===== src/rtl/reveal_ctrl.sv =====
// ============================================================================
// reveal_ctrl : click-driven cell reveal controller with optional flood fill
//   Optional feature: define REVEAL_CASCADE_EN for the SCAN flood fill.
//   Revision: 1.0
// ============================================================================
`default_nettype none

module reveal_ctrl (
  input  logic         clk,
  input  logic         rst,
  input  logic [255:0] map_flat,
  input  logic         game_over,
  input  logic         click_valid,
  input  logic [2:0]   click_row,
  input  logic [2:0]   click_col,
  output logic         click_ready,
  output logic         busy,
  output logic         done,
  output logic [63:0]  clicked_flat,
  output logic [5:0]   num_clicked
);

  typedef enum logic [1:0] {
    IDLE = 2'd0,
    OPEN = 2'd1,
    SCAN = 2'd2,
    DONE = 2'd3
  } state_t;

  state_t      state_q, state_d;
  logic [5:0]  idx_q, idx_d;
  logic [63:0] clicked_q, clicked_d;
  logic [5:0]  num_q, num_d;
  logic [63:0] new_bits;
  logic [3:0]  new_cnt;
  logic [6:0]  num_sum;

  function automatic logic [3:0] cell_val(input logic [255:0] m, input logic [5:0] i);
    return m[{i, 2'b00} +: 4];
  endfunction

`ifdef REVEAL_CASCADE_EN
  logic [5:0]  k_q, k_d;
  logic        changed_q, changed_d;
  logic [63:0] scan_bits;

  // Unrevealed, non-mine, in-board neighbours of scan cell k (only if k is a revealed zero)
  always_comb begin : scan_neighbours
    int nr;
    int nc;
    logic [5:0] ni;
    scan_bits = '0;
    nr = 0;
    nc = 0;
    ni = '0;
    if (clicked_q[k_q] && (cell_val(map_flat, k_q) == 4'd0)) begin
      for (int dr = -1; dr <= 1; dr++) begin
        for (int dc = -1; dc <= 1; dc++) begin
          nr = int'(k_q[5:3]) + dr;
          nc = int'(k_q[2:0]) + dc;
          if (!(dr == 0 && dc == 0) && nr >= 0 && nr <= 7 && nc >= 0 && nc <= 7) begin
            ni = 6'(nr * 8 + nc);
            if (cell_val(map_flat, ni) < 4'd9 && !clicked_q[ni]) begin
              scan_bits[ni] = 1'b1;
            end
          end
        end
      end
    end
  end
`endif

  always_comb begin : next_state
    state_d  = state_q;
    idx_d    = idx_q;
    new_bits = '0;
`ifdef REVEAL_CASCADE_EN
    k_d       = k_q;
    changed_d = changed_q;
`endif
    case (state_q)
      IDLE: begin
        if (click_valid && !game_over) begin
          idx_d   = {click_row, click_col};
          state_d = OPEN;
        end
      end
      OPEN: begin
        state_d = DONE;
        if (!clicked_q[idx_q]) begin
          new_bits[idx_q] = 1'b1;
`ifdef REVEAL_CASCADE_EN
          k_d       = '0;
          changed_d = 1'b0;
          if (cell_val(map_flat, idx_q) == 4'd0) begin
            state_d = SCAN;
          end
`endif
        end
      end
`ifdef REVEAL_CASCADE_EN
      SCAN: begin
        new_bits = scan_bits;
        // A reveal at k==63 still needs another pass so its neighbours get scanned
        if (|scan_bits) begin
          changed_d = 1'b1;
        end
        if (k_q == 6'd63) begin
          if (changed_d) begin
            changed_d = 1'b0;
            k_d       = '0;
          end else begin
            state_d = DONE;
          end
        end else begin
          k_d = k_q + 6'd1;
        end
      end
`endif
      default: begin
        state_d = IDLE;
      end
    endcase

    new_cnt = '0;
    for (int i = 0; i < 64; i++) begin
      new_cnt = new_cnt + {3'b000, new_bits[i]};
    end
    clicked_d = clicked_q | new_bits;
    num_sum   = {1'b0, num_q} + {3'b000, new_cnt};
    num_d     = (num_sum > 7'd63) ? 6'd63 : num_sum[5:0];
  end

  always_ff @(posedge clk or posedge rst) begin
    if (rst) begin
      state_q   <= IDLE;
      idx_q     <= '0;
      clicked_q <= '0;
      num_q     <= '0;
`ifdef REVEAL_CASCADE_EN
      k_q       <= '0;
      changed_q <= 1'b0;
`endif
    end else begin
      state_q   <= state_d;
      idx_q     <= idx_d;
      clicked_q <= clicked_d;
      num_q     <= num_d;
`ifdef REVEAL_CASCADE_EN
      k_q       <= k_d;
      changed_q <= changed_d;
`endif
    end
  end

  assign click_ready  = (state_q == IDLE) && !game_over;
  assign busy         = (state_q != IDLE);
  assign done         = (state_q == DONE);
  assign clicked_flat = clicked_q;
  assign num_clicked  = num_q;

endmodule

`default_nettype wire


===== config.mk =====
export PLATFORM = asap7
export DESIGN_NAME = reveal_ctrl
export DESIGN_NICKNAME = d
export VERILOG_FILES = /design/src/rtl/reveal_ctrl.sv
export SDC_FILE = /design/constraint.sdc
export NUM_CORES = 1
export LEC_CHECK = 0
export BUFFER_PORTS_ARGS = -buffer_cell BUFx2_ASAP7_75t_R
export CAP_MARGIN = 20
export CORE_UTILIZATION = 43
export CORNER = BC
export DETAILED_ROUTE_END_ITERATION = 12
export PLACE_DENSITY = 0.83
export SYNTH_ARGS = -nofsm -noshare
export SYNTH_HDL_FRONTEND = slang
export SYNTH_SLANG_ARGS = --single-unit

===== constraint.sdc =====
# times in ps, capacitances in fF
create_clock -name clk -period 340 [get_ports clk]
set_input_delay 68 -clock clk [delete_from_list [all_inputs] [get_ports clk]]
set_output_delay 68 -clock clk [all_outputs]
set_load 2 [all_outputs]

**Word-level counts from Yosys, hierarchy flattened**

Index checks and enable logic that the tools add are counted.

- Register bits: 78
- Input bits: 266
- Output and inout port bits: 73
- Word-level logic and storage cells: 91

- Add/sub/neg operators: 64
- Magnitude comparators: 3
- Eq/ne operators: 3
- Muxes and demuxes: 9
- Bitwise operators: 1
- Reduce and logical (&&, ||, !) cells: 7

Operators by type and width:

| operator | count |
|---|---|
| 4-bit by 1-bit adder with 4-bit output | 60 |
| 64-bit two-way mux | 2 |
| 64-bit bitwise OR | 1 |
| 6-bit by 4-bit adder with 7-bit output | 1 |
| 7-bit by 6-bit greater-than comparator with 1-bit output, second input constant | 1 |
| 6-bit by 7-bit < comparator with 1-bit output, second input constant | 1 |
| 1-bit binary-select mux with 6-bit select | 1 |
| 1-bit demux with 6-bit select | 1 |
| 6-bit by 1-bit greater-or-equal comparator with 1-bit output, second input constant | 1 |
| 6-bit two-way mux | 1 |
| 3-bit by 1-bit adder with 4-bit output | 1 |
| 2-bit case mux with 2 select lines | 1 |
| 2-bit by 1-bit adder with 3-bit output | 1 |
| 1-bit logical AND | 3 |
| 1-bit by 1-bit adder with 2-bit output | 1 |
| 2-bit by 1-bit == test with 1-bit output, second input constant | 1 |
| 2-bit == test, second input constant | 1 |
| 2-bit logical NOT | 1 |
| 1-bit two-way mux | 2 |
| 2-bit two-way mux | 1 |
| 2-bit != test, second input constant | 1 |
| 2-bit AND reduction | 1 |
| 2-bit nonzero test | 1 |
| 1-bit logical NOT | 1 |

**Longest topological paths before layout**

- Word-level depth: 72
- Mapped depth: 10
- Mapped depth without buffers: 8

**Worst setup path before layout**

No wires, ideal clock.

- Path type: reg-to-reg
- Start: reg idx_q[1]
- End: reg num_q[2], in the netlist num_clicked[2]
- Setup time: 14.7 ps
- Arrival time: 251.7 ps
- Required time: 325.3 ps
- Setup slack: 73.6 ps
- Stages on the path, launching flop included: 10
- Buffers on the path: 1
- Period minus slack after synthesis: 266.4 ps
- Path through: DFFASRHQNx1 -> INVx1 -> NOR2x1 -> OA211x2 -> OR4x1 -> AO22x1 -> NOR3x2 -> BUFx6f -> AO31x2 -> OA31x2

- Cells in the longest elaborated chain, start to end: 72
- Elaborated cells on any way between the ends: 75
- Those cells by class: add/sub: 64; order compare: 3; mux: 7; reduce/logical: 1

RTL lines:

| what | line | text |
|---|---|---|
| start: declaration | 31 | `logic [5:0] idx_q, idx_d;` |
| start signal: assignment | 146 | `idx_q <= idx_d;` |
| 6-bit by 7-bit < comparator with 1-bit output (implied by the code) or 6-bit by 1-bit greater-or-equal comparator with 1-bit output (tied branches) | 91 | `new_bits[idx_q] = 1'b1;` |
| 1-bit logical AND (implied by the code) | 91 |  |
| 1-bit two-way mux (implied by the code) | 91 |  |
| 1-bit demux with 6-bit select | 91 |  |
| 64-bit two-way mux * | 90 | `if (!clicked_q[idx_q]) begin` |
| 64-bit two-way mux * | 81 | `case (state_q)` |
| 1-bit by 1-bit adder with 2-bit output | 127 | `new_cnt = new_cnt + {3'b000, new_bits[i]};` |
| 2-bit by 1-bit adder with 3-bit output | 127 |  |
| 3-bit by 1-bit adder with 4-bit output | 127 |  |
| 4-bit by 1-bit adder with 4-bit output (59 in series) | 127 |  |
| 4-bit by 1-bit adder with 4-bit output * | 127 |  |
| 6-bit by 4-bit adder with 7-bit output * | 130 | `num_sum = {1'b0, num_q} + {3'b000, new_cnt};` |
| 7-bit by 6-bit greater-than comparator with 1-bit output | 131 | `num_d = (num_sum > 7'd63) ? 6'd63 : num_sum[5:0];` |
| 6-bit two-way mux * | 131 |  |
| named net num_d[2] | 33 | `logic [5:0] num_q, num_d;` |
| end signal: assignment | 148 | `num_q <= num_d;` |
| end: declaration | 33 |  |

The timed path passes the listed nets; every way through them passes the cells marked *. The select of a mux whose other input is x is not followed.
A chain may end at the register's enable or synchronous reset.

**Worst setup path in the final report**

- Start: reg idx_q[1]
- End: reg clicked_q[24], in the netlist clicked_flat[24]

- Cells in the longest elaborated chain, start to end: 7
- Elaborated cells on any way between the ends: 10
- Those cells by class: order compare: 2; mux: 6; bitwise: 1; reduce/logical: 1

RTL lines:

| what | line | text |
|---|---|---|
| 6-bit by 7-bit < comparator with 1-bit output (implied by the code) or 6-bit by 1-bit greater-or-equal comparator with 1-bit output (tied branches) | 91 |  |
| 1-bit logical AND (implied by the code) | 91 |  |
| 1-bit two-way mux (implied by the code) | 91 |  |
| 1-bit demux with 6-bit select | 91 |  |
| 64-bit two-way mux * | 90 |  |
| 64-bit two-way mux * | 81 |  |
| 64-bit bitwise OR * | 129 | `clicked_d = clicked_q \| new_bits;` |
| named net clicked_d[24] | 32 | `logic [63:0] clicked_q, clicked_d;` |
| end signal: assignment | 147 | `clicked_q <= clicked_d;` |
| end: declaration | 32 |  |

Marks and branches as above.

==> qor.yml <==
cells_and_area:
  syn_to_final_growth_pct: 22.4
  nNetsFinal: 818
  multi_input_area_um2: 23.5
  final_cells: 640
  layout-drive-gt1-share: 0.288
  diodes: 0
  regArea_um2: 29.6
  fill_cells: 689
yosys:
  ys_warn_count: 1
  ys_seq_area_frac: 0.513
  yosys.area_share.xor_xnor: 0
  syn_inst: 390
  synth_compound_area_frac: 0.251
  syn_area_um2: 57.6
  syn_area_per_cell_um2: 0.148
  synth_comb_area_leader: "compound AO/OA/AOI/OAI gates"
  synthTopCellsByArea: "DFFASRHQNx1, OAI21x1, NAND2x1"
  yosys.area_share.simple: 0.156
  ys.flop_type: "DFFASRHQNx1"
  synth_fa_ha_area_frac: 0
  synthArstFlopShare: 1.00
  synth_top_area_frac: 0.513
  synth.ff_latch_count: 78
  synth_common_cells: "DFFASRHQNx1, INVx1, OAI21x1, NAND2x1, OA211x2"
  ys_types: 32
  yosys.area.top_type: "DFFASRHQNx1"
timing:
  fin_ws_ps: 20.3
  max_slew.worst_pin.slew_ps: 156
  rsz0062_at_grt: "false"
  finalSetupTns_ps: 0
  fin_skew_ps: 3.05
  fmax_mhz: 3130
  setup_violations: 0
  max_slew_margin: 0.513
  hold_viol: 0
  period_needed_ps: 320
  slew_viol_final: 0
  period_share: 0.940
detailed_routing:
  wl_mm: 1.26
  drcViolationCount: 0
  dr.first_iter.drc_count: 129
  post_drt_wl_per_cell_um: 1.97
  dr.pass1.iters: 4
  detail-route-antenna-nets: 0
  vias_per_cell: 6.56
  vias: 4198
floorplan:
  initial_utilization: 0.442
  die_h_um: 13.6
  die-width_um: 13.6
  std_cell_rows: 42
  die_area_um2: 184
  ioPinCount: 339
  core_area_um2: 130
clock_network:
  numCtsBuffers: 9
  ctsHoldBuffers: 0
  post_cts.repair.setup_buffers: 0
  clock_sinks: 78
  htree_levels: 3
  clk_latency_ps: 47
  clockBufferDepth: 2
  root_buffer: "BUFx4"
  path_clk_slew_ps: 16
  cts.repair.resized: 0
  cts_tree: "built"
power:
  power.switching_uw: 950
  pwr-share-clk: 0.110
  peakVddDrop_v: 0.00632
  combPwrFrac: 0.527
  pwr-share-seq: 0.362
  p_per_area_nw_per_um2: 29500
  p_int_mw: 1.13
  p_leak_nw: 31.5
  sw_frac_of_total: 0.456
worst_setup_path:
  worstPathCellList: "INVx1 -> NOR2x1 -> OA211x2 -> OR4x1 -> AO22x1 -> NOR3x2 -> NAND2x1 -> OAI21x1"
  cp.required_ps: 371
  critPathBufInv: 1
  end_kind: "flop"
  path_depth: 8
  crit_family: "simple AND/OR/NAND/NOR gates"
  crit_path_start_kind: "flop"
  cp_max_fo: 15
  worstPathArrival_ps: 351
  ff2ff_path_depth: 8
  cp_slowest_cell: "DFFASRHQNx1"
  path_class: "flop to flop"
  slowest_delay_ps: 59
min_path:
  holdPathStages: 2
  min_path_type: "input pin to flop"
grt:
  grt_pass1_vias: 3917
  grt_max_degree: 46
  gr-usage-all-layers: 0.0859
  gr-total-overflow: 0
  grt_first_pass_wirelength_mm: 1.95
run:
  drv_cap: 0
placement:
  dp.cells: 625
  gp_congestion: 0.540
  port-buffer-count: 82
  place_hpwl_um: 950
  post-place-ws_ps: 28.8
status:
  outcome: "finished, final reports clean"
==> cells in the final DEF (no fill, tap or decap), drive strengths merged, types with 7 or more instances in the layout <==
cell type,synthesis,routed
OA21,18,18
AO21,9,9
NOR2,7,7
NAND2,56,56
AND3,12,12
BUF,12,101
DFFASRHQN,78,78
INV,79,79
OAI21,67,67
TIEHI,1,78
OA211,23,23
==> layer usage <==
metal / up-vias / GRT usage / wire, µm
M4: 54 / 0.0244 / 150
M7: - / 0 / 0
M1: 1516 / - / -
M5: 0 / 0.0282 / 50
M2: 2304 / 0.190 / 423
M6: 0 / 0 / 0
M3: 324 / 0.178 / 636
==> registers in the layout (all words and copies together) (netlist names) <==
signal,flops
num_clicked,6
idx_q,6
state_q,2
clicked_flat,64
==> worst paths after layout <==
check	to	slack (ps)	from
hold / removal	idx_q[1]	35	click_col[1]
setup / recovery	clicked_flat[24]	20	idx_q[1]
max in group asynchronous	clicked_flat[5]	202	rst
min in group asynchronous	num_clicked[4]	48	rst
setup reg to reg	clicked_flat[24]	20	idx_q[1]
hold reg to reg	clicked_flat[27]	37	clicked_flat[27]
==> power groups by stage <==
| stage | Clock (mW) | Combinational, mW | Sequential, mW |
|---|---|---|---|
| global placement | 0 | 1.09 | 0.758 |
| finish | 0.230 | 1.10 | 0.755 |
| floorplan | 0 | 0.880 | 0.733 |
| global route | 0.240 | 1.15 | 0.767 |
| detailed placement | 0 | 1.10 | 0.764 |
| CTS | 0.231 | 1.10 | 0.755 |
==> kinds of logic after synthesis <==
group                  count (synthesis)
AO/OA/AOI/OAI                        126
buffers and inverters                 91
flip-flops                            78
other                                  1
AND/OR/NAND/NOR                       94
==> final cells by class <==
type                    instances  share of cell area
flip-flops and latches         78               0.419
multi-input cells             220               0.333
repair buffers                 86              0.0914
inverters                      79              0.0494
tie cells                      78              0.0484
well taps                      84              0.0347
clock buffers                  15              0.0244
==> stage by stage <==
step / util / power (mW) / area (µm²) / hold slack [ps]
finish: 0.541 / 2.08 / 70.5 / 35.0
CTS: 0.541 / 2.09 / 70.5 / 34.1
floorplan: - / 1.61 / 61.0 / 35.9
global route: 0.541 / 2.16 / 70.5 / 32.1
global placement: 0.528 / 1.84 / 68.8 / 36.8
detailed placement: 0.528 / 1.87 / 68.8 / 37.1
Note: power is estimated with default switching activity, not from simulation.
